Note: the PDK is modified. The flow below ran on ASAP7 with modified .lib files, in which the cells' delays, pin capacitances and power were randomly rescaled. The results are therefore not those of the original ASAP7. The other PDK files (.lef, .gds, wire RC) are unchanged.

<file path="src/rtl/rgb_pkg.sv">
// Shared types and helpers for the RGB hue-wheel LED controller.
// Segment encoding and duty register width derivation.
package rgb_pkg;

  typedef enum logic [2:0] {
    SEG_R_G_UP = 3'd0,
    SEG_G_R_DN = 3'd1,
    SEG_G_B_UP = 3'd2,
    SEG_B_G_DN = 3'd3,
    SEG_B_R_UP = 3'd4,
    SEG_B_R_DN = 3'd5
  } hue_seg_t;

  function automatic int duty_w(input int interval);
    return $clog2(interval + 1);
  endfunction

  // Wheel wraps from the last segment back to red.
  function automatic hue_seg_t next_seg(input hue_seg_t s);
    if (s == SEG_B_R_DN) return SEG_R_G_UP;
    return hue_seg_t'(s + 3'd1);
  endfunction

endpackage

</file>
<file path="src/rtl/pwm_compare.sv">
// Registered PWM comparator for one LED colour.
// Drives an active-low pin: low while cnt is below duty.
module pwm_compare
  import rgb_pkg::*;
#(
  parameter int W = 11
) (
  input  logic         clk,
  input  logic         rst_n,
  input  logic [W-1:0] cnt,
  input  logic [W-1:0] duty,
  output logic         pin
);

  logic pin_d;
  logic pin_q;

  always_comb begin
    pin_d = ~(cnt < duty);
  end

  always_ff @(posedge clk or negedge rst_n) begin
    if (!rst_n) begin
      pin_q <= 1'b1;
    end else begin
      pin_q <= pin_d;
    end
  end

  assign pin = pin_q;

endmodule

</file>
<file path="src/rtl/hue_sequencer.sv">
// Colour-wheel controller: PWM period counter, hue sequencer
// and per-colour duty registers latched at the period boundary.
module hue_sequencer
  import rgb_pkg::*;
#(
  parameter int PWM_INTERVAL = 1200,
  parameter int DUTY_STEP    = 10,
  parameter int HOLD_PERIODS = 1
) (
  input  logic       clk,
  input  logic       rst_n,
  input  logic       en,
  output logic       RGB_R,
  output logic       RGB_G,
  output logic       RGB_B,
  output logic [2:0] segment,
  output logic       period_start
);

  localparam int W = duty_w(PWM_INTERVAL);
  localparam logic [W-1:0] MAX       = W'(PWM_INTERVAL);
  localparam logic [W-1:0] LAST      = W'(PWM_INTERVAL - 1);
  localparam logic [W-1:0] STEP      = W'(DUTY_STEP);
  localparam logic [W-1:0] HOLD_LAST = W'(HOLD_PERIODS - 1);

  logic [W-1:0] cnt_q, cnt_d;
  logic         ps_q, ps_d;
  logic [W-1:0] r_q, r_d;
  logic [W-1:0] hold_q, hold_d;
  hue_seg_t     seg_q, seg_d;
  logic [W-1:0] duty_r_q, duty_r_d;
  logic [W-1:0] duty_g_q, duty_g_d;
  logic [W-1:0] duty_b_q, duty_b_d;

  logic         boundary;
  logic [W:0]   sum;
  logic [W-1:0] inv;
  logic [W-1:0] map_r, map_g, map_b;

  assign boundary = (cnt_q == LAST);

  always_ff @(posedge clk or negedge rst_n) begin
    if (!rst_n) begin
      cnt_q    <= '0;
      ps_q     <= 1'b0;
      r_q      <= '0;
      hold_q   <= '0;
      seg_q    <= SEG_R_G_UP;
      duty_r_q <= MAX;
      duty_g_q <= '0;
      duty_b_q <= '0;
    end else begin
      cnt_q    <= cnt_d;
      ps_q     <= ps_d;
      r_q      <= r_d;
      hold_q   <= hold_d;
      seg_q    <= seg_d;
      duty_r_q <= duty_r_d;
      duty_g_q <= duty_g_d;
      duty_b_q <= duty_b_d;
    end
  end

  always_comb begin
    cnt_d  = boundary ? '0 : cnt_q + W'(1);
    ps_d   = boundary;
    seg_d  = seg_q;
    r_d    = r_q;
    hold_d = hold_q;
    sum    = {1'b0, r_q} + {1'b0, STEP};
    if (boundary && en) begin
      if (hold_q != HOLD_LAST) begin
        hold_d = hold_q + W'(1);
      end else begin
        hold_d = '0;
        if (sum >= {1'b0, MAX}) begin
          r_d   = '0;
          seg_d = next_seg(seg_q);
        end else begin
          r_d = sum[W-1:0];
        end
      end
    end
  end

  // Map the upcoming (segment, ramp) to duties; only loaded at the boundary.
  always_comb begin
    map_r = '0;
    map_g = '0;
    map_b = '0;
    inv   = MAX - r_d;
    case (seg_d)
      SEG_R_G_UP: begin map_r = MAX; map_g = r_d; end
      SEG_G_R_DN: begin map_r = inv; map_g = MAX; end
      SEG_G_B_UP: begin map_g = MAX; map_b = r_d; end
      SEG_B_G_DN: begin map_g = inv; map_b = MAX; end
      SEG_B_R_UP: begin map_r = r_d; map_b = MAX; end
      SEG_B_R_DN: begin map_r = MAX; map_b = inv; end
      default:    begin map_r = MAX; end
    endcase
    duty_r_d = boundary ? map_r : duty_r_q;
    duty_g_d = boundary ? map_g : duty_g_q;
    duty_b_d = boundary ? map_b : duty_b_q;
  end

  pwm_compare #(.W(W)) u_pwm_r (
    .clk  (clk),
    .rst_n(rst_n),
    .cnt  (cnt_q),
    .duty (duty_r_q),
    .pin  (RGB_R)
  );

  pwm_compare #(.W(W)) u_pwm_g (
    .clk  (clk),
    .rst_n(rst_n),
    .cnt  (cnt_q),
    .duty (duty_g_q),
    .pin  (RGB_G)
  );

  pwm_compare #(.W(W)) u_pwm_b (
    .clk  (clk),
    .rst_n(rst_n),
    .cnt  (cnt_q),
    .duty (duty_b_q),
    .pin  (RGB_B)
  );

  assign segment      = seg_q;
  assign period_start = ps_q;

endmodule

</file>
<file path="config.mk">
export PLATFORM = asap7
export DESIGN_NAME = hue_sequencer
export DESIGN_NICKNAME = d
export VERILOG_FILES = /design/src/rtl/rgb_pkg.sv /design/src/rtl/pwm_compare.sv /design/src/rtl/hue_sequencer.sv
export SDC_FILE = /design/constraint.sdc
export NUM_CORES = 1
export LEC_CHECK = 0
export ABC_AREA = 1
export ABC_CLOCK_PERIOD_IN_PS = 380
export BUFFER_PORTS_ARGS = -buffer_cell BUFx2_ASAP7_75t_R
export CAP_MARGIN = 20
export CORE_AREA = 1 1 16.7 12.3
export CORNER = TC
export CTS_CLUSTER_DIAMETER = 20
export DETAILED_ROUTE_END_ITERATION = 8
export DIE_AREA = 0 0 17.7 13.3
export PLACE_DENSITY = 0.59
export SYNTH_ARGS = -nofsm -noshare
export SYNTH_HDL_FRONTEND = slang
export SYNTH_SLANG_ARGS = --single-unit
export TC_NLDM_LIB_FILES = /design/modified/asap7sc7p5t_AO_RVT_TT_nldm_211120.lib /design/modified/asap7sc7p5t_INVBUF_RVT_TT_nldm_220122.lib /design/modified/asap7sc7p5t_OA_RVT_TT_nldm_211120.lib /design/modified/asap7sc7p5t_SIMPLE_RVT_TT_nldm_211120.lib /design/modified/asap7sc7p5t_SEQ_RVT_TT_nldm_220123.lib
</file>
<file path="constraint.sdc">
# times in ps, capacitances in fF
create_clock -name clk -period 380 [get_ports clk]
set_input_delay 19 -clock clk [delete_from_list [all_inputs] [get_ports clk]]
set_output_delay 19 -clock clk [all_outputs]
set_load 2 [all_outputs]
</file>
<file path="asap7_excerpts/config.mk">
# Some lines of asap7/config.mk
# A value set with ?= is a default, which the design's own settings replace.
export DONT_USE_CELLS          = *x1p*_ASAP7* *xp*_ASAP7*
export DONT_USE_CELLS          += SDF* ICG*
export MIN_ROUTING_LAYER       ?= M2
export MIN_CLK_ROUTING_LAYER   ?= M4
export MAX_ROUTING_LAYER       ?= M7
</file>
<file path="asap7_excerpts/tech.lef">
# Some lines of asap7/lef/asap7_tech_1x_201209.lef
LAYER M1
  TYPE ROUTING ;
  DIRECTION VERTICAL ;
  PITCH 0.036 ;
  WIDTH 0.018 ;
END M1
LAYER M2
  TYPE ROUTING ;
  DIRECTION HORIZONTAL ;
  WIDTH 0.018 ;
  PITCH 0.045 0.036 ;
END M2
LAYER M3
  TYPE ROUTING ;
  DIRECTION VERTICAL ;
  PITCH 0.036 ;
  WIDTH 0.018 ;
END M3
LAYER M4
  TYPE ROUTING ;
  DIRECTION HORIZONTAL ;
  PITCH 0.048 ;
  WIDTH 0.024 ;
END M4
LAYER M5
  TYPE ROUTING ;
  DIRECTION VERTICAL ;
  PITCH 0.048 ;
  WIDTH 0.024 ;
END M5
LAYER M6
  TYPE ROUTING ;
  DIRECTION HORIZONTAL ;
  PITCH 0.064 ;
  WIDTH 0.032 ;
END M6
LAYER M7
  TYPE ROUTING ;
  DIRECTION VERTICAL ;
  PITCH 0.064 ;
  WIDTH 0.032 ;
  TYPE ROUTING ;
  DIRECTION VERTICAL ;
END M7
# Some lines of asap7/lef/asap7sc7p5t_28_R_1x_220121a.lef
SITE asap7sc7p5t
  CLASS CORE ;
  SIZE 0.054 BY 0.270 ;
END asap7sc7p5t
</file>
<file path="asap7_excerpts/setRC.tcl">
# Some lines of asap7/setRC.tcl
# Resistance in kohm and capacitance in fF, per um of wire. Final timing uses extracted values instead.
set_layer_rc -layer M2 -resistance 4.62311E-02 -capacitance 1.84542E-01
set_layer_rc -layer M3 -resistance 3.63251E-02 -capacitance 1.53955E-01
set_layer_rc -layer M4 -resistance 2.03083E-02 -capacitance 1.89434E-01
set_layer_rc -layer M5 -resistance 1.93005E-02 -capacitance 1.71593E-01
set_layer_rc -layer M6 -resistance 1.18619E-02 -capacitance 1.76146E-01
set_layer_rc -layer M7 -resistance 1.25311E-02 -capacitance 1.47030E-01
set_wire_rc -signal -resistance 3.23151E-02 -capacitance 1.73323E-01
set_wire_rc -clock -resistance 5.13971E-02 -capacitance 1.44549E-01
</file>
<file path="asap7_excerpts/modified/cells.lib">
/* modified .lib (not the original values) */
/* An excerpt, not the whole library; the values are the modified ones that the flow read. It holds,
   for a selection of cell families, the type with the most total area after synthesis of the first
   run. Some cells of the worst setup path after layout of the first run are included. Delay tables
   are given for some arcs of that path, cut to the rows and columns near its slews and loads. Of an
   arc's conditions, only those that set its delay on the path are kept. The other tables are
   samples, cut to their first index points. Units and nominal conditions, the same in each file,
   are given once. Everything else is left out. */
/* /design/modified/asap7sc7p5t_AO_RVT_TT_nldm_211120.lib (modified) */
library (asap7sc7p5t_AO_RVT_TT_nldm_211120) {
  delay_model : table_lookup;
  capacitive_load_unit (1,ff);
  leakage_power_unit : "1pW";
  time_unit : "1ps";
  voltage_unit : "1V";
  input_threshold_pct_fall : 50;
  input_threshold_pct_rise : 50;
  nom_voltage : 0.7;
  output_threshold_pct_fall : 50;
  output_threshold_pct_rise : 50;
  slew_lower_threshold_pct_fall : 10;
  slew_lower_threshold_pct_rise : 10;
  slew_upper_threshold_pct_fall : 90;
  slew_upper_threshold_pct_rise : 90;
  lu_table_template (delay_template_7x7_x1) {
    variable_1 : input_net_transition;
    variable_2 : total_output_net_capacitance;
  }
  power_lut_template (power_template_7x7_x1) {
    variable_1 : input_transition_time;
    variable_2 : total_output_net_capacitance;
  }
  cell (AOI21x1_ASAP7_75t_R) {
    area : 0.11664;
    leakage_power () {
      value : 138.385;
    }
    pin (Y) {
      direction : output;
      function : "(!A1 * !B) + (!A2 * !B)";
      timing () {
        related_pin : "B";
        timing_sense : negative_unate;
        timing_type : combinational;
        when : "(A1 * !A2)";
        cell_rise (delay_template_7x7_x1) {
          index_1 ("10, 20");
          index_2 ("1.44, 2.88, 5.76");
          values ( \
            "11.4662, 15.9212, 24.6687", \
            "13.98, 18.384, 27.1601" \
          );
        }
      }
      internal_power () {
        related_pin : "B";
        when : "(!A1 * !A2)";
        rise_power (power_template_7x7_x1) {
          index_1 ("5, 10, 20");
          index_2 ("0.36, 0.72");
          values ( \
            "0.43629, 0.443079", \
            "0.426409, 0.434852", \
            "0.425958, 0.425853" \
          );
        }
      }
    }
    pin (A1) {
      direction : input;
      capacitance : 1.15702;
      rise_capacitance : 1.14278;
      fall_capacitance : 1.15702;
    }
    pin (A2) {
      direction : input;
      capacitance : 1.00182;
      rise_capacitance : 1.00182;
      fall_capacitance : 1.00096;
    }
    pin (B) {
      direction : input;
      capacitance : 1.17974;
      rise_capacitance : 1.17974;
      fall_capacitance : 1.1777;
    }
  }
}
/* /design/modified/asap7sc7p5t_INVBUF_RVT_TT_nldm_220122.lib (modified) */
library (asap7sc7p5t_INVBUF_RVT_TT_nldm_211120) {
  lu_table_template (delay_template_7x7_x1) {
    variable_1 : input_net_transition;
    variable_2 : total_output_net_capacitance;
  }
  cell (BUFx2_ASAP7_75t_R) {
    area : 0.0729;
    leakage_power () {
      value : 171.897;
    }
    pin (Y) {
      direction : output;
      function : "A";
    }
    pin (A) {
      direction : input;
      capacitance : 0.603735;
      rise_capacitance : 0.603735;
      fall_capacitance : 0.60368;
    }
  }
  cell (BUFx3_ASAP7_75t_R) {
    area : 0.08748;
    pin (Y) {
      direction : output;
      function : "A";
      timing () {
        related_pin : "A";
        timing_sense : positive_unate;
        timing_type : combinational;
        cell_rise (delay_template_7x7_x1) {
          index_1 ("10, 20, 40");
          index_2 ("1.44, 2.88");
          values ( \
            "12.6599, 14.4323", \
            "15.0955, 16.8502", \
            "18.9641, 20.7711" \
          );
        }
      }
    }
    pin (A) {
      direction : input;
      capacitance : 0.711437;
      rise_capacitance : 0.711437;
      fall_capacitance : 0.71141;
    }
  }
  cell (INVx1_ASAP7_75t_R) {
    area : 0.04374;
    leakage_power () {
      value : 61.3906;
    }
    pin (Y) {
      direction : output;
      function : "!A";
      timing () {
        related_pin : "A";
        timing_sense : negative_unate;
        timing_type : combinational;
        cell_rise (delay_template_7x7_x1) {
          index_1 ("5, 10, 20");
          index_2 ("0.72, 1.44, 2.88");
          values ( \
            "6.69994, 9.54601, 15.1082", \
            "8.43838, 11.2674, 16.7935", \
            "11.2454, 14.8105, 20.5297" \
          );
        }
      }
    }
    pin (A) {
      direction : input;
      capacitance : 0.762511;
      rise_capacitance : 0.762511;
      fall_capacitance : 0.762166;
    }
  }
}
/* /design/modified/asap7sc7p5t_OA_RVT_TT_nldm_211120.lib (modified) */
library (asap7sc7p5t_OA_RVT_TT_nldm_211120) {
  lu_table_template (delay_template_7x7_x1) {
    variable_1 : input_net_transition;
    variable_2 : total_output_net_capacitance;
  }
  cell (OA22x2_ASAP7_75t_R) {
    area : 0.1458;
    leakage_power () {
      value : 206.1;
    }
    pin (Y) {
      direction : output;
      function : "(A1 * B1) + (A1 * B2) + (A2 * B1) + (A2 * B2)";
      timing () {
        related_pin : "A1";
        timing_sense : positive_unate;
        timing_type : combinational;
        cell_rise (delay_template_7x7_x1) {
          index_1 ("5, 10, 20");
          index_2 ("1.44, 2.88, 5.76");
          values ( \
            "26.4904, 30.9398, 38.5996", \
            "28.2893, 32.7244, 40.3892", \
            "32.3471, 36.7708, 44.4215" \
          );
        }
      }
    }
    pin (A1) {
      direction : input;
      capacitance : 0.716878;
      rise_capacitance : 0.708156;
      fall_capacitance : 0.716878;
    }
    pin (A2) {
      direction : input;
      capacitance : 0.767481;
      rise_capacitance : 0.767481;
      fall_capacitance : 0.766713;
    }
    pin (B1) {
      direction : input;
      capacitance : 0.655199;
      rise_capacitance : 0.655094;
      fall_capacitance : 0.655199;
    }
    pin (B2) {
      direction : input;
      capacitance : 0.726603;
      rise_capacitance : 0.726603;
      fall_capacitance : 0.717698;
    }
  }
}
/* /design/modified/asap7sc7p5t_SIMPLE_RVT_TT_nldm_211120.lib (modified) */
library (asap7sc7p5t_SIMPLE_RVT_TT_nldm_211120) {
  lu_table_template (delay_template_7x7_x1) {
    variable_1 : input_net_transition;
    variable_2 : total_output_net_capacitance;
  }
  power_lut_template (power_template_7x7_x1) {
    variable_1 : input_transition_time;
    variable_2 : total_output_net_capacitance;
  }
  cell (AND2x2_ASAP7_75t_R) {
    area : 0.08748;
    leakage_power () {
      value : 179.743;
    }
    pin (Y) {
      direction : output;
      function : "(A * B)";
      internal_power () {
        related_pin : "B";
        rise_power (power_template_7x7_x1) {
          index_1 ("5, 10, 20");
          index_2 ("1.44, 2.88, 5.76");
          values ( \
            "0.250389, 0.261724, 0.273332", \
            "0.245552, 0.256764, 0.268637", \
            "0.236841, 0.243347, 0.253702" \
          );
        }
      }
    }
    pin (A) {
      direction : input;
      capacitance : 0.565491;
      rise_capacitance : 0.565491;
      fall_capacitance : 0.550021;
    }
    pin (B) {
      direction : input;
      capacitance : 0.615797;
      rise_capacitance : 0.615449;
      fall_capacitance : 0.615797;
    }
  }
  cell (AND3x2_ASAP7_75t_R) {
    area : 0.10206;
    pin (Y) {
      direction : output;
      function : "(A * B * C)";
      timing () {
        related_pin : "A";
        timing_sense : positive_unate;
        timing_type : combinational;
        cell_rise (delay_template_7x7_x1) {
          index_1 ("10, 20, 40");
          index_2 ("2.88, 5.76");
          values ( \
            "22.4682, 27.3316", \
            "24.3437, 29.1824", \
            "28.2792, 33.1261" \
          );
        }
      }
    }
    pin (A) {
      direction : input;
      capacitance : 0.690836;
      rise_capacitance : 0.689324;
      fall_capacitance : 0.690836;
    }
    pin (B) {
      direction : input;
      capacitance : 0.644442;
      rise_capacitance : 0.644442;
      fall_capacitance : 0.631062;
    }
    pin (C) {
      direction : input;
      capacitance : 0.683413;
      rise_capacitance : 0.683413;
      fall_capacitance : 0.669083;
    }
  }
  cell (MAJx2_ASAP7_75t_R) {
    area : 0.13122;
    leakage_power () {
      value : 198.607;
    }
    pin (Y) {
      direction : output;
      function : "(A * B) + (A * C) + (B * C)";
      timing () {
        related_pin : "A";
        timing_sense : positive_unate;
        timing_type : combinational;
        cell_rise (delay_template_7x7_x1) {
          index_1 ("5, 10, 20");
          index_2 ("1.44, 2.88, 5.76");
          values ( \
            "13.7381, 16.1759, 20.315", \
            "14.6733, 17.1062, 21.2452", \
            "16.7239, 19.1473, 23.2858" \
          );
        }
      }
    }
    pin (A) {
      direction : input;
      capacitance : 0.585666;
      rise_capacitance : 0.585309;
      fall_capacitance : 0.585666;
    }
    pin (B) {
      direction : input;
      capacitance : 1.10516;
      rise_capacitance : 1.09639;
      fall_capacitance : 1.10516;
    }
    pin (C) {
      direction : input;
      capacitance : 0.93983;
      rise_capacitance : 0.93983;
      fall_capacitance : 0.939014;
    }
  }
  cell (NAND2x1_ASAP7_75t_R) {
    area : 0.08748;
    leakage_power () {
      value : 68.4266;
    }
    pin (Y) {
      direction : output;
      function : "(!A) + (!B)";
      timing () {
        related_pin : "A";
        timing_sense : negative_unate;
        timing_type : combinational;
        cell_rise (delay_template_7x7_x1) {
          index_1 ("5, 10");
          index_2 ("0.72, 1.44, 2.88");
          values ( \
            "11.4148, 14.6754, 21.0351", \
            "13.3018, 16.6694, 23.0078" \
          );
        }
      }
    }
    pin (A) {
      direction : input;
      capacitance : 0.940674;
      rise_capacitance : 0.940674;
      fall_capacitance : 0.906272;
    }
    pin (B) {
      direction : input;
      capacitance : 0.940814;
      rise_capacitance : 0.939401;
      fall_capacitance : 0.940814;
    }
  }
  cell (NOR2x1_ASAP7_75t_R) {
    area : 0.08748;
    leakage_power () {
      value : 115.709;
    }
    pin (Y) {
      direction : output;
      function : "(!A * !B)";
    }
    pin (A) {
      direction : input;
      capacitance : 1.05143;
      rise_capacitance : 1.01193;
      fall_capacitance : 1.05143;
    }
    pin (B) {
      direction : input;
      capacitance : 1.06804;
      rise_capacitance : 1.06804;
      fall_capacitance : 1.06545;
    }
  }
  cell (NOR2x2_ASAP7_75t_R) {
    area : 0.1458;
    pin (Y) {
      direction : output;
      function : "(!A * !B)";
      timing () {
        related_pin : "A";
        timing_sense : negative_unate;
        timing_type : combinational;
        cell_fall (delay_template_7x7_x1) {
          index_1 ("5, 10, 20");
          index_2 ("2.88, 5.76");
          values ( \
            "12.4825, 17.7856", \
            "14.3255, 19.6739", \
            "18.2329, 23.6046" \
          );
        }
      }
    }
    pin (A) {
      direction : input;
      capacitance : 2.02733;
      rise_capacitance : 1.95577;
      fall_capacitance : 2.02733;
    }
    pin (B) {
      direction : input;
      capacitance : 2.15337;
      rise_capacitance : 2.15337;
      fall_capacitance : 2.1457;
    }
  }
  cell (OR3x1_ASAP7_75t_R) {
    area : 0.08748;
    leakage_power () {
      value : 119.532;
    }
    pin (Y) {
      direction : output;
      function : "(A) + (B) + (C)";
      timing () {
        related_pin : "A";
        timing_sense : positive_unate;
        timing_type : combinational;
        cell_rise (delay_template_7x7_x1) {
          index_1 ("5, 10");
          index_2 ("0.72, 1.44");
          values ( \
            "10.3777, 12.7647", \
            "11.6847, 14.0672" \
          );
        }
      }
    }
    pin (A) {
      direction : input;
      capacitance : 0.567849;
      rise_capacitance : 0.567849;
      fall_capacitance : 0.565836;
    }
    pin (B) {
      direction : input;
      capacitance : 0.53094;
      rise_capacitance : 0.520073;
      fall_capacitance : 0.53094;
    }
    pin (C) {
      direction : input;
      capacitance : 0.531214;
      rise_capacitance : 0.519334;
      fall_capacitance : 0.531214;
    }
  }
  cell (TIEHIx1_ASAP7_75t_R) {
    area : 0.04374;
    leakage_power () {
      value : 0.89437;
    }
    pin (H) {
      direction : output;
      function : "1";
    }
  }
  cell (XOR2x2_ASAP7_75t_R) {
    area : 0.16038;
    leakage_power () {
      value : 177.078;
    }
    pin (Y) {
      direction : output;
      function : "(A * !B) + (!A * B)";
      timing () {
        related_pin : "A";
        timing_sense : negative_unate;
        timing_type : combinational;
        when : "B";
        cell_rise (delay_template_7x7_x1) {
          index_1 ("5, 10, 20");
          index_2 ("2.88, 5.76, 11.52");
          values ( \
            "26.9836, 31.8721, 40.7858", \
            "28.2022, 33.0934, 42.006", \
            "30.6138, 35.4965, 44.4355" \
          );
        }
      }
    }
    pin (A) {
      direction : input;
      capacitance : 1.17867;
      rise_capacitance : 1.07411;
      fall_capacitance : 1.17867;
    }
    pin (B) {
      direction : input;
      capacitance : 1.2442;
      rise_capacitance : 1.2442;
      fall_capacitance : 1.23435;
    }
  }
}
/* /design/modified/asap7sc7p5t_SEQ_RVT_TT_nldm_220123.lib (modified) */
library (asap7sc7p5t_SEQ_RVT_TT_nldm_220123) {
  lu_table_template (delay_template_7x7) {
    variable_1 : input_net_transition;
    variable_2 : total_output_net_capacitance;
  }
  power_lut_template (passive_power_template_7x1) {
    variable_1 : input_transition_time;
  }
  cell (DFFASRHQNx1_ASAP7_75t_R) {
    area : 0.37908;
    leakage_power () {
      value : 199.103;
    }
    pin (QN) {
      direction : output;
      function : "IQN";
      timing () {
        related_pin : "CLK";
        timing_sense : non_unate;
        timing_type : rising_edge;
        cell_rise (delay_template_7x7) {
          index_1 ("20, 40, 80");
          index_2 ("2.88, 5.76");
          values ( \
            "86.2155, 103.562", \
            "93.0716, 110.423", \
            "102.792, 120.143" \
          );
        }
      }
    }
    pin (CLK) {
      direction : input;
      capacitance : 0.59714;
      rise_capacitance : 0.59714;
      fall_capacitance : 0.594814;
      internal_power () {
        when : "(!D * !RESETN * !SETN * !QN)";
        rise_power (passive_power_template_7x1) {
          index_1 ("5, 10");
          values ( \
            "0.368479, 0.364469" \
          );
        }
      }
    }
    pin (D) {
      direction : input;
      capacitance : 0.724566;
      rise_capacitance : 0.724566;
      fall_capacitance : 0.720794;
    }
    pin (RESETN) {
      direction : input;
      capacitance : 0.954329;
      rise_capacitance : 0.954329;
      fall_capacitance : 0.951148;
    }
    pin (SETN) {
      direction : input;
      capacitance : 1.39249;
      rise_capacitance : 1.38964;
      fall_capacitance : 1.39249;
    }
    ff (IQN,IQNN) {
      clear : "!SETN";
      clocked_on : "CLK";
      next_state : "!D";
      preset : "!RESETN";
    }
  }
}
</file>
The following results are with the modified .lib, not the original.
### Word-level counts from Yosys, hierarchy flattened

Index checks and enable logic that the tools add are counted.
W data, S select, Z words.

| storage, ports and cells | value |
|---|---|
| flip-flop bits (word level) | 73 |
| input bits | 3 |
| output and inout bits | 7 |
| word-level logic and storage cells | 53 |

| operators by class | value |
|---|---|
| add/sub/neg operators | 5 |
| $lt $le $gt $ge | 4 |
| eq/ne operators | 7 |
| mux-type cells | 17 |
| bitwise operators | 3 |
| reduce and logical (&&, ||, !) cells | 6 |

Operators by type and width:

| cell | number |
|---|---|
| $pmux W11 S3 | 3 |
| $mux W11 | 5 |
| $lt A11 B11 Y1 | 3 |
| $add A11 B1 Y11 const B | 2 |
| $mux W3 | 5 |
| $add A11 B4 Y12 const B | 1 |
| $ge A12 B11 Y1 const B | 1 |
| $eq A11 B11 Y1 const B | 1 |
| $reduce_bool A11 Y1 | 1 |
| $sub A11 B11 Y11 const A | 1 |
| $eq A3 B3 Y1 const B | 3 |
| $eq A3 B2 Y1 const B | 2 |
| $reduce_or A2 Y1 | 3 |
| $mux W1 | 4 |
| $add A3 B1 Y3 const B | 1 |
| $eq A3 B1 Y1 const B | 1 |
| $logic_not A3 Y1 | 1 |
| $not A1 Y1 | 3 |
| $logic_and A1 B1 Y1 | 1 |

### Depth between registers and ports, before layout

Gate-level depths: netlist of the first run.

| depth | value |
|---|---|
| word-level depth | 12 |
| gate-level depth with buffers | 14 |
| gate-level depth less buffers | 14 |

### Cells and area by module

Synthesis of the first run repeated with hierarchy kept, for this count alone.

| unflattened totals | value |
|---|---|
| cell total of the unflattened synthesis | 618 |
| area, all modules | 77.274 µm² |

Modules (own cells, without submodules):

| module | times used | cells each | area each (µm²) | sequential area each (µm²) |
|---|---|---|---|---|
| hue_sequencer | 1 | 471 | 63.277 | 26.536 |
| pwm_compare | 3 | 49 | 4.666 | 0.379 |

### Worst setup path before layout of the first run

No wires, ideal clock.

| timing | value |
|---|---|
| path type | reg2reg |
| start | register cnt_q[1] |
| end | register duty_b_q[7] |
| setup time | 33.7 ps |
| arrival time | 366.6 ps |
| data required time | 346.3 ps |
| setup slack | -20.3 ps |
| stages on the path, launching flop included | 12 |
| path buffers | 0 |
| period minus slack after synthesis | 400.3 ps |
| path through | DFFASRHQNx1 > INVx4 > AND4x2 > AND4x1 > AND4x1 > AND3x1 > NOR2x1 > AOI21x1 > AND2x2 > NAND2x1 > AND2x2 > AOI22x1 |

| on the way | value |
|---|---|
| cells in the longest elaborated chain, start to end | 6 |
| elaborated cells between the ends (all ways) | 11 |
| those cells by class | add/sub: 1; eq/ne: 5; mux: 3; reduce/logical: 2 |

Ends and longest elaborated chain:

| element | line | RTL |
|---|---|---|
| from (decl) | hue_sequencer.sv:26 | `logic [W-1:0] cnt_q, cnt_d;` |
| from (signal assigned) | hue_sequencer.sv:53 | `cnt_q <= cnt_d;` |
| $eq A11 B11 Y1 * | hue_sequencer.sv:40 | `assign boundary = (cnt_q == LAST);` |
| parallel branches: the longest is 5 deep, another holds $sub A11 B11 Y11 | n/a |  |
| to (signal assigned) | hue_sequencer.sv:60 | `duty_b_q <= duty_b_d;` |
| to (decl) | hue_sequencer.sv:33 | `logic [W-1:0] duty_b_q, duty_b_d;` |

Mark *: on every way between the ends.
A chain may end at the register's enable or synchronous reset.

### Final worst setup path of the first run

| timing | value |
|---|---|
| start | register r_q[6] |
| end | register duty_r_q[7] |

| on the way | value |
|---|---|
| cells in the longest elaborated chain, start to end | 8 |
| elaborated cells between the ends (all ways) | 15 |
| those cells by class | add/sub: 2; order compare: 1; eq/ne: 4; mux: 7; reduce/logical: 1 |

Ends and longest elaborated chain:

| element | line | RTL |
|---|---|---|
| from (decl) | hue_sequencer.sv:28 | `logic [W-1:0] r_q, r_d;` |
| from (signal assigned) | hue_sequencer.sv:55 | `r_q <= r_d;` |
| $add A11 B4 Y12 * | hue_sequencer.sv:70 | `sum = {1'b0, r_q} + {1'b0, STEP};` |
| $ge A12 B11 Y1 * | hue_sequencer.sv:76 | `if (sum >= {1'b0, MAX}) begin` |
| $mux W3 * | hue_sequencer.sv:76 |  |
| $mux W3 * | hue_sequencer.sv:72 | `if (hold_q != HOLD_LAST) begin` |
| $mux W3 * | hue_sequencer.sv:71 | `if (boundary && en) begin` |
| named net seg_d[0] | hue_sequencer.sv:30 | `hue_seg_t seg_q, seg_d;` |
| $eq A3 B2 Y1 | hue_sequencer.sv:92 | `case (seg_d)` |
| $reduce_or A2 Y1 (no source line) | n/a |  |
| $pmux W11 S3 * | hue_sequencer.sv:92 |  |
| to (signal assigned) | hue_sequencer.sv:58 | `duty_r_q <= duty_r_d;` |
| to (decl) | hue_sequencer.sv:31 | `logic [W-1:0] duty_r_q, duty_r_d;` |

Mark *: on every way through the listed nets, which the timed path passes. The rest lies on a longest branch.

### The excerpt's cells in the synthesized netlist of the first run

Cells by type:

| cell | number | total area (µm²) |
|---|---|---|
| DFFASRHQNx1 | 73 | 27.673 |
| AOI21x1 | 43 | 5.016 |
| AND2x2 | 43 | 3.762 |
| XOR2x2 | 23 | 3.689 |
| INVx1 | 65 | 2.843 |
| NAND2x1 | 31 | 2.712 |
| NOR2x1 | 23 | 2.012 |
| OA22x2 | 10 | 1.458 |
| OR3x1 | 10 | 0.875 |
| BUFx2 | 9 | 0.656 |
| BUFx3 | 3 | 0.262 |
| NOR2x2 | 1 | 0.146 |
| MAJx2 | 1 | 0.131 |
| TIEHIx1 | 1 | 0.044 |
| other types (23) | 150 | 16.752 |
| total | 486 | 68.030 |

### Cell delays on the worst setup path of the routed design of the first run

With extracted wires. A load is pins plus wire; the timer also models wire resistance, so a delay can differ from the table's value at that load.

| launch | value |
|---|---|
| path type | reg2reg |
| launch clock arrival | 49.1 ps |

Arcs:

| cell | arc | edges | wire delay to the input (ps) | input transition (ps) | fanout | output load (fF) | cell delay (ps) | arrival at the output (ps) |
|---|---|---|---|---|---|---|---|---|
| DFFASRHQNx1 | CLK->QN | rise->rise | 0.0 | 22.0 | 3 | 3.08 | 88.0 | 137.1 |
| NOR2x1 | A->Y | rise->fall | 0.3 | 51.0 | 2 | 1.60 | 27.4 | 164.8 |
| AND2x2 | A->Y | fall->fall | 0.2 | 27.9 | 2 | 1.38 | 19.2 | 184.3 |
| AND3x1 | C->Y | fall->fall | 0.1 | 7.0 | 1 | 1.26 | 12.4 | 196.7 |
| XOR2x2 | A->Y | fall->rise | 0.1 | 8.6 | 3 | 3.04 | 28.0 | 224.8 |
| AO31x2 | A1->Y | rise->rise | 0.4 | 15.0 | 6 | 7.54 | 27.3 | 252.5 |
| AND3x2 | A->Y | rise->rise | 3.3 | 34.3 | 5 | 5.31 | 31.1 | 286.8 |
| BUFx3 | A->Y | rise->rise | 0.2 | 22.2 | 1 | 2.10 | 16.3 | 303.3 |
| NOR2x2 | A->Y | rise->fall | 0.2 | 8.1 | 4 | 3.18 | 14.1 | 317.6 |
| AND2x2 | B->Y | fall->fall | 0.3 | 18.1 | 6 | 5.59 | 21.4 | 339.3 |
| AOI21x1 | B->Y | fall->rise | 1.0 | 17.6 | 2 | 2.04 | 15.1 | 355.4 |
| AOI21x1 | A2->Y | rise->fall | 0.2 | 20.3 | 4 | 4.23 | 16.6 | 372.3 |
| AND2x2 | B->Y | fall->fall | 0.8 | 25.8 | 1 | 1.23 | 17.8 | 390.8 |
| AOI22x1 | A1->Y | fall->rise | 0.1 | 6.5 | 1 | 0.86 | 10.1 | 401.0 |

| end of the path | value |
|---|---|
| arrival time | 401.1 ps |
| data required time | 406.7 ps |
| setup slack | 5.6 ps |

The following results are with the modified .lib, not the original.
==> reports/qor.yml, run 1 <==
status: "finished, final reports clean"
grt_pass1_wl_mm: 2.28
worstPathRequired_ps: 407
area_growth_pct: 18.8
die_w_um: 17.7
h-tree-depth: 3
finalCriticalPeriod_ps: 374
synth_flop_cell: "DFFASRHQNx1"
drv_cap: 0
maxSlewViolCount: 0
tns_ps: 0
clkSlewWorstSetupHoldPaths_ps: 22
cp_common_cell: "AND2x2"
fin_nets: 631
grt_pass1_vias: 4465
syn_inst: 486
synth_compound_area_share_pct: 25.7
drive_gt1_share_pct: 32.1
synth_cell_types: 37
routed_via_density: 6.88
finalHoldViolCount: 0
synth_adder_area_share_pct: 0.193
ant_nets: 0
fin_skew_ps: 3.83
cts_buffers: 9
criticalPathCategory: "reg2reg"
critPathLaunchType: "register"
final_util_pct: 46.6
start_util_pct: 39.2
layout_common_cells: "DFFASRHQNx1, TIEHIx1, INVx1"
synth_top_area_share_pct: 40.7
crit_path_max_fanout: 6
synth_xor_area_share_pct: 6.39
routabilityCongestion: 0.549
dpl.hpwl_mm: 1.06
place_ws_ps: -2.86
ios: 10
setup_viol: 0
crit_arrival_ps: 401
synth_comb_area_leader: "compound AO/OA/AOI/OAI gates"
cts_root_buf: "BUFx4"
p_leak_nw: 81.5
grt_setup_unrepaired: "true"
fmax_mhz: 2670
drtIter0Drc: 109
fin_crit_sh_pct: 98.5
cp_slowest_stage_delay_ps: 88
num_vias: 4922
coreArea_sq_um: 173
synth.largest_area_cell: "DFFASRHQNx1"
cts.sinks: 73
detail_route.wl_per_cell_um: 1.97
max_slew_margin_pct: 68.5
overflow: 0
ir_drop_uv: 2180
dr.pass1.iters: 3
die_h_um: 13.3
p_per_area_nw_per_um2: 4610
rows: 41
synth-simple-area-share_pct: 20.7
slowest_stage: "DFFASRHQNx1"
yosysSeqAreaShare_pct: 40.7
die_area_sq_um: 235
wl_mm: 1.41
drc: 0
ys_ff_latch: 73
grt_max_degree: 25
place_area_sq_um: 77.6
antenna-diode-count: 0
ys_warn_count: 1
fin_area_sq_um: 80.8
io_buffers: 9
synthArstFlopShare_pct: 100
cts_buffer_depth: 2
fin_ws_ps: 5.63
holdCritPathClass: "in2async"
syn_avg_cell_area_sq_um: 0.140
gr-usage-all-layers_pct: 7.48
worst_pin_slew_ps: 101
syn_area_sq_um: 68.0
power_uw: 373
insertion_delay_ps: 49
worstPathCellList: "NOR2x1, AND2x2, AND3x1, XOR2x2, AO31x2, AND3x2, BUFx3, NOR2x2, AND2x2, AOI21x1, AOI21x1, AND2x2, AOI22x1"
yosys-top-cells-area: "DFFASRHQNx1, AOI21x1, AOI22x1"
crit_path_end_kind: "register"
cts_tree: "done"
[logic make-up (layout without fill, tap and decap cells)]
logic type,Yosys count,count (layout)
XOR/XNOR,27,27
AO/OA/AOI/OAI,143,143
adder cells (fa/ha/maj),1,1
other,1,73
flip-flops,73,73
buffers and inverters,83,157
AND/OR/NAND/NOR,158,159
[layout make-up]
| cell class | instances | area (sq um) |
|---|---|---|
| clock inverters | 7 | 0.554 |
| clock buffers | 9 | 0.919 |
| well taps | 82 | 2.39 |
| inverters | 70 | 3.22 |
| flip-flops and latches | 73 | 27.7 |
| tie cells | 73 | 3.19 |
| repair buffers | 71 | 6.12 |
| fillers | 865 | 92.5 |
| multi-input cells | 330 | 36.8 |
[registers in the layout, indices dropped and copies added (netlist names)]
| register | flops |
|---|---|
| period_start | 1 |
| u_pwm_g.pin | 1 |
| duty_b_q | 11 |
| hold_q | 11 |
| u_pwm_r.pin | 1 |
| duty_r_q | 11 |
| duty_g_q | 11 |
| r_q | 11 |
| segment | 3 |
| u_pwm_b.pin | 1 |
| cnt_q | 11 |
[worst paths after layout]
check / from / endpoint / slack [ps] / cells after the start
worst max register to register: r_q[6]$_DFF_PN0_ / duty_r_q[7]$_DFFE_PN1P_ / 6 / 13
worst max-delay path: r_q[6]$_DFF_PN0_ / duty_r_q[7]$_DFFE_PN1P_ / 6 / 13
worst min register to register: duty_b_q[5]$_DFFE_PN0P_ / duty_b_q[5]$_DFFE_PN0P_ / 68 / 1
max in group asynchronous: rst_n / duty_g_q[9]$_DFFE_PN0P_ / 303 / 5
min in group clk: en / hold_q[1]$_DFFE_PN0P_ / 12 / 4
worst min-delay path: rst_n / duty_r_q[5]$_DFFE_PN1P_ / 2 / 4
[stage by stage]
step                      instances  hold WS (ps)
after floorplan                 558         -13.8
after global placement          682          38.0
after detailed placement        682          37.7
after CTS                       705          1.11
after global routing            715          1.13
final                           715          1.54
[power by group]
group / switching [mW] / internal [mW] / leakage, nW / total, mW
sequential: 0 / 0.200 / 8.19 / 0.200
clock: 0.105 / 0.0527 / 2.09 / 0.158
combinational: 0.0129 / 0.00139 / 71.2 / 0.0144
[synth_stat cells, types with 2 or more instances]
cell type,number
OAI21x1,2
BUFx2,9
AO221x1,4
INVx2,3
AOI22x1,27
AO32x1,5
OR2x2,4
OR3x1,10
INVx1,65
AOI211x1,3
AO22x1,5
OA22x2,10
BUFx3,3
AND2x2,43
AO21x1,31
OA21x2,4
AOI21x1,43
AO31x2,3
NAND2x1,31
DFFASRHQNx1,73
OA211x2,5
AND4x1,8
NOR2x1,23
XNOR2x2,3
AND3x1,35
XOR2x2,23
[timing repair]
item	in CTS	in global routing
gates cloned	0	1
pin swaps	5	7
endpoints found under the hold margin	23	0
hold buffers	5	0
endpoints found under the setup margin	3	20
gates resized for setup	0	6
setup buffers	2	9
[worst max-delay path, delay by kind of cell (launching register included)]
family          cells  cell delay (ps)
compound gates      4               69
xor+xnor            1               28
simple gates        7              143
flops               1               88
buf+inv             1               16
[routing by layer]
metal / part of all wire [%] / track usage, % / routed length (um) / vias to the layer above
M7: 0 / 0 / 0 / -
M6: 0 / 0 / 0 / 0
M5: 1.1 / 1.27 / 15 / 0
M4: 7.9 / 2.14 / 111 / 15
M3: 46 / 13.9 / 646 / 213
M2: 45 / 19.4 / 638 / 2826
M1: - / - / - / 1868
No activity file was read; power rests on OpenSTA's default activity.
==> run 2, diff against run 1 <==
--- a/config.mk
+++ b/config.mk
@@ -14,7 +14,7 @@
 export CTS_CLUSTER_DIAMETER = 20
 export DETAILED_ROUTE_END_ITERATION = 8
 export DIE_AREA = 0 0 17.7 13.3
-export PLACE_DENSITY = 0.59
+export PLACE_DENSITY = 0.68
 export SYNTH_ARGS = -nofsm -noshare
 export SYNTH_HDL_FRONTEND = slang
 export SYNTH_SLANG_ARGS = --single-unit
The following results are with the modified .lib, not the original.
==> run 2 against run 1 <==
Effect of this change:
- core utilization is 0.61 points higher
- combinational power fell by 4%
- flip-flop and latch count stayed put
- die area unchanged
- count of clock-buffer cells in the layout unchanged
- highest routed layer unchanged
==> reports/qor.yml, run 2 (synthesis gave the netlist of run 1 again) <==
gr-usage-all-layers_pct: 7.27  # -0.21 points
die_w_um: 17.7  # unchanged
area_growth_pct: 20.4
io_buffers: 9  # unchanged
drive_gt1_share_pct: 33.2  # +1.1 points
cts_tree: "done"
crit_arrival_ps: 406  # +5 ps
num_vias: 5058  # +2.8%
max_slew_margin_pct: 30.5  # -38 points
grt_pass1_vias: 4428  # -0.83%
crit_path_max_fanout: 6  # unchanged
place_ws_ps: -4.24  # -1.38 ps
cp_common_cell: "AOI21x1"
fmax_mhz: 2630  # -1.4%
maxSlewViolCount: 0  # unchanged
tns_ps: 0  # unchanged
fin_ws_ps: 0.275  # -5.36 ps
h-tree-depth: 3  # unchanged
routed_via_density: 7.04  # +2.3%
status: "finished, final reports clean"
cts_root_buf: "BUFx4"
cp_num_buf_inv: 3  # +2
p_leak_nw: 85.1  # +4.4%
worst_pin_slew_ps: 222  # +121 ps
worstPathRequired_ps: 406  # about the same
routabilityCongestion: 0.552  # +0.56%
cts.sinks: 73  # unchanged
coreArea_sq_um: 173  # unchanged
ir_drop_uv: 2190  # +0.51%
dr.pass1.iters: 3  # unchanged
r2r_end: "duty_r_q[7]$_DFFE_PN1P_"
whs_ps: 2.88  # +1.34 ps
critPathLaunchType: "register"
final_util_pct: 47.2  # +0.61 points
p_per_area_nw_per_um2: 4550  # -1.5%
stdcell_count: 718  # +0.42%
slowest_stage: "DFFASRHQNx1"
cts_buffers: 9  # unchanged
p_clk_share_pct: 42.5  # about the same
start_util_pct: 39.2  # unchanged
dpl.hpwl_mm: 1.03  # -3.3%
drv_cap: 0  # unchanged
rows: 41  # unchanged
p_seq_share_pct: 53.8  # about the same
detail_route.wl_per_cell_um: 1.99  # +0.64%
crit_family: "compound AO/OA/AOI/OAI gates"
crit_path_end_kind: "register"
antenna-diode-count: 0  # unchanged
endpoint: "duty_r_q[7]$_DFFE_PN1P_"
criticalPathCategory: "reg2reg"
setup_viol: 0  # unchanged
r2r-start: "r_q[1]$_DFF_PN0_"
startpoint: "r_q[1]$_DFF_PN0_"
finalHoldViolCount: 0  # unchanged
fin_nets: 634  # +0.48%
cp.depth: 15  # +2
pwr-share-comb_pct: 3.7  # -0.2 points
drtIter0Drc: 112  # +2.8%
insertion_delay_ps: 50  # about the same
clkSlewWorstSetupHoldPaths_ps: 22  # about the same
overflow: 0  # unchanged
wl_mm: 1.43  # +1.1%
die_area_sq_um: 235  # unchanged
die_h_um: 13.3  # unchanged
power_uw: 372  # -0.17%
worstPathCellList: "OR2x2, AOI21x1, BUFx3, AOI21x1, AOI21x1, AO31x2, BUFx6f, AND3x4, BUFx6f, NOR2x2, AND2x4, AOI21x1, AOI21x1, AND2x2, AOI22x1"
layout_common_cells: "DFFASRHQNx1, TIEHIx1, INVx1"
place_area_sq_um: 77.5  # -0.23%
p_switching_uw: 118  # about the same
reg2reg_setup_slack_ps: 0.3  # -5 ps
holdCritPathClass: "in2async"
intPower_uw: 254  # -0.23%
p_sw_share_pct: 31.8  # +0.037 points
cts_buffer_depth: 2  # unchanged
place_inst: 678  # -0.59%
reg2regPathDepth: 15  # +2
fin_crit_sh_pct: 99.9  # +1.4 points
drc: 0  # unchanged
finalCriticalPeriod_ps: 380  # +5.36 ps
grt_setup_unrepaired: "true"
ios: 10  # unchanged
fin_area_sq_um: 81.9  # +1.3%
ant_nets: 0  # unchanged
fill_cells: 876  # +1.3%
grt_pass1_wl_mm: 2.24  # -1.7%
fin_skew_ps: 4.51  # +0.680 ps
grt_max_degree: 47  # +88%
cp_slowest_stage_delay_ps: 78  # -10 ps
-- run 2: worst reg2reg max path, stage delays in order (launching register included) --
cell and delay [ps]:
DFFASRHQNx1 78, OR2x2 26, AOI21x1 22, BUFx3 21, AOI21x1 11, AOI21x1 15, AO31x2 35, BUFx6f 21
AND3x4 21, BUFx6f 14, NOR2x2 14, AND2x4 18, AOI21x1 14, AOI21x1 16, AND2x2 21, AOI22x1 10
-- run 2: power groups by stage --
stage	clock network, mW	logic (mW)	registers [mW]
after floorplan	0	0.00641	0.207
after global placement	0	0.0131	0.207
after detailed placement	0	0.0132	0.207
after CTS	0.161	0.0136	0.201
after global routing	0.168	0.0148	0.200
final	0.158	0.0138	0.200
-- run 2: final cells by class --
| cell class | count | area [sq um] | area share (%) |
|---|---|---|---|
| Sequential cell | 73 | 27.7 | 33.8 |
| Clock buffer | 9 | 0.919 | 1.12 |
| Timing Repair Buffer | 74 | 6.72 | 8.21 |
| Multi-Input combinational cell | 330 | 37.2 | 45.4 |
| Tie cell | 73 | 3.19 | 3.90 |
| Inverter | 70 | 3.24 | 3.95 |
| Clock inverter | 7 | 0.554 | 0.677 |
| Tap cell | 82 | 2.39 | 2.92 |
-- run 2: worst min-delay path by stage --
stage                from                        to  slack, ps  cells past startpoint
global route        rst_n          r_q[7]$_DFF_PN0_          5                      2
CTS                 rst_n          r_q[7]$_DFF_PN0_          4                      2
floorplan           rst_n  duty_r_q[10]$_DFFE_PN1P_        -14                      0
finish              rst_n          r_q[7]$_DFF_PN0_          3                      2
detailed placement  rst_n          r_q[7]$_DFF_PN0_         51                      1
global placement    rst_n          r_q[7]$_DFF_PN0_         50                      1
-- run 2: per-layer routing --
layer | wire, um | GRT usage [%] | share of wire [%] | up-vias
M5 | 14 | 1.21 | 0.98 | 0
M4 | 134 | 1.94 | 9.4 | 14
M6 | 0 | 0 | 0 | 0
M1 | - | - | - | 1873
M7 | 0 | 0 | 0 | -
M3 | 664 | 13.3 | 47 | 300
M2 | 613 | 19.3 | 43 | 2871
-- run 2: timing repair --
| action | in CTS | in global routing |
|---|---|---|
| hold buffers | 2 | 0 |
| setup endpoints to repair | 4 | 24 |
| setup buffers | 2 | 19 |
| gates resized for setup | 0 | 18 |
| pin swaps | 1 | 26 |
| gates cloned | 0 | 1 |
| endpoints found under the hold margin | 36 | 0 |
==> run 3, diff against run 2 <==
--- a/config.mk
+++ b/config.mk
@@ -14,7 +14,6 @@
 export CTS_CLUSTER_DIAMETER = 20
 export DETAILED_ROUTE_END_ITERATION = 8
 export DIE_AREA = 0 0 17.7 13.3
-export PLACE_DENSITY = 0.68
 export SYNTH_ARGS = -nofsm -noshare
 export SYNTH_HDL_FRONTEND = slang
 export SYNTH_SLANG_ARGS = --single-unit
The following results are with the modified .lib, not the original.
==> run 3 against run 2 <==
Effect of this change:
- clock skew is 0.62 ps lower
- core utilization shrank 0.84 points
- setup slack better by 7.6 ps
- combinational power grew 4%
- routed wire length down 1.5%
- maximum frequency rose by 2.0%
- register-to-register slack better by 8 ps
- sequential power about the same
- via count decreased by 3.8%
- critical endpoint is now duty_b_q[7]$_DFFE_PN0P_
- highest routed layer unchanged
==> reports/qor.yml, run 3 (synthesis gave the netlist of run 1 again) <==
routabilityCongestion: 0.558  # +1.0%
finalHoldViolCount: 0  # unchanged
crit_arrival_ps: 398  # -7 ps
place_ws_ps: -4.45  # -0.214 ps
die_area_sq_um: 235  # unchanged
p_per_area_nw_per_um2: 4610  # +1.3%
whs_ps: 1.19  # -1.69 ps
grt_setup_unrepaired: "true"
crit_path_end_kind: "register"
reg2reg_setup_slack_ps: 8  # +8 ps
worst_pin_slew_ps: 95.4  # -127 ps
reg2regPathDepth: 15  # unchanged
fin_area_sq_um: 80.4  # -1.8%
crit_family: "compound AO/OA/AOI/OAI gates"
cp_num_buf_inv: 4  # +1
io_buffers: 9  # unchanged
drtIter0Drc: 71  # -37%
fin_ws_ps: 7.86  # +7.58 ps
gr-usage-all-layers_pct: 7.47  # +0.20 points
cp_slowest_stage_delay_ps: 79  # about the same
finalCriticalPeriod_ps: 372  # -7.58 ps
cts.sinks: 73  # unchanged
cts_tree: "done"
detail_route.wl_per_cell_um: 1.98  # -0.57%
drive_gt1_share_pct: 31.5  # -1.7 points
fin_crit_sh_pct: 97.9  # -2.0 points
die_w_um: 17.7  # unchanged
r2r_end: "duty_b_q[7]$_DFFE_PN0P_"
start_util_pct: 39.2  # unchanged
grt_max_degree: 47  # unchanged
grt_pass1_vias: 4472  # +0.99%
drv_cap: 0  # unchanged
place_area_sq_um: 77.7  # +0.30%
num_vias: 4865  # -3.8%
routed_via_density: 6.84  # -2.9%
r2r-start: "r_q[2]$_DFF_PN0_"
dr.pass1.iters: 4  # +1
fin_nets: 627  # -1.1%
status: "finished, final reports clean"
layout_common_cells: "DFFASRHQNx1, TIEHIx1, INVx1"
ir_drop_uv: 1900  # -13%
critPathLaunchType: "register"
h-tree-depth: 3  # unchanged
fin_skew_ps: 3.89  # -0.621 ps
coreArea_sq_um: 173  # unchanged
fill_cells: 921  # +5.1%
cts_root_buf: "BUFx4"
final_util_pct: 46.4  # -0.84 points
ios: 10  # unchanged
rows: 41  # unchanged
overflow: 0  # unchanged
drc: 0  # unchanged
cts_buffer_depth: 2  # unchanged
die_h_um: 13.3  # unchanged
antenna-diode-count: 0  # unchanged
criticalPathCategory: "reg2reg"
cts_buffers: 9  # unchanged
maxSlewViolCount: 0  # unchanged
tns_ps: 0  # unchanged
holdCritPathClass: "in2async"
area_growth_pct: 18.2
clkSlewWorstSetupHoldPaths_ps: 20  # -2 ps
grt_pass1_wl_mm: 2.27  # +1.4%
worstPathCellList: "OR2x2, AOI21x1, AND2x2, INVx2, AO21x1, AO31x2, BUFx3, AOI22x1, INVx2, NAND2x2, BUFx3, AOI21x1, XOR2x2, NAND2x1, AOI22x1"
max_slew_margin_pct: 70.2  # +40 points
slowest_stage: "DFFASRHQNx1"
fmax_mhz: 2690  # +2.0%
worstPathRequired_ps: 406  # about the same
setup_viol: 0  # unchanged
wl_mm: 1.41  # -1.5%
p_leak_nw: 80.4  # -5.6%
crit_path_max_fanout: 8  # +2
dpl.hpwl_mm: 1.06  # +3.1%
insertion_delay_ps: 49  # about the same
ant_nets: 0  # unchanged
[run 3: stage by stage]
step / cells / power (mW)
3_3_place_gp: 682 / 0.220
5_1_grt: 711 / 0.383
3_5_place_dp: 682 / 0.220
4_1_cts: 705 / 0.374
2_1_floorplan: 558 / 0.213
6_report: 711 / 0.370
[run 3: layer usage]
metal | global-route usage [%] | wire, um | vias up | part of all wire (%)
M1 | - | - | 1858 | -
M7 | 0 | 0 | - | 0
M3 | 13.8 | 649 | 198 | 46
M6 | 0 | 0 | 0 | 0
M4 | 1.96 | 96 | 12 | 6.8
M5 | 1.25 | 13 | 0 | 0.93
M2 | 19.7 | 645 | 2797 | 46
[run 3: cell type report]
cell class                 count  area (sq um)  share of cell area, %
clock inverter                 5         0.365                  0.453
timing repair buffer          68          5.86                   7.29
inverter                      70          3.22                   4.01
tie                           73          3.19                   3.97
tap                           82          2.39                   2.97
clock buffer                  11          1.11                   1.38
multi-input combinational    329          36.6                   45.5
sequential                    73          27.7                   34.4
[run 3: power by group]
| part | internal, mW | switching (mW) | total (mW) | leakage (nW) |
|---|---|---|---|---|
| sequential | 0.201 | 0 | 0.201 | 8.19 |
| combinational | 0.00139 | 0.0128 | 0.0143 | 70.1 |
| clock | 0.0571 | 0.0984 | 0.155 | 2.07 |
| total | 0.259 | 0.111 | 0.370 | 80.4 |
[run 3: repair_timing]
item	in CTS	in global routing
cloned	0	0
hold buffers	5	0
gates resized for setup	0	5
setup endpoints to repair	2	23
hold endpoints to repair	21	0
setup buffers	2	6
pin swaps	1	14
[run 3: worst max-delay path by stage]
stage | from | depth (start not counted) | to | slack [ps]
6_report | r_q[2]$_DFF_PN0_ | 15 | duty_b_q[7]$_DFFE_PN0P_ | 8
5_1_grt | r_q[2]$_DFF_PN0_ | 15 | duty_r_q[9]$_DFFE_PN0P_ | -4
4_1_cts | r_q[2]$_DFF_PN0_ | 13 | duty_g_q[7]$_DFFE_PN0P_ | 1
3_5_place_dp | r_q[1]$_DFF_PN0_ | 13 | duty_g_q[7]$_DFFE_PN0P_ | -4
3_3_place_gp | r_q[1]$_DFF_PN0_ | 13 | duty_g_q[7]$_DFFE_PN0P_ | 4
2_1_floorplan | cnt_q[1]$_DFF_PN0_ | 13 | duty_g_q[8]$_DFFE_PN0P_ | -15
[run 3: worst reg2reg max path, delay by kind of cell, from the launching register on]
family	cells	stage delay, ps
XOR/XNOR	1	30
buffers and inverters	4	56
flip-flops	1	79
AO/OA/AOI/OAI	6	102
AND/OR/NAND/NOR	4	83
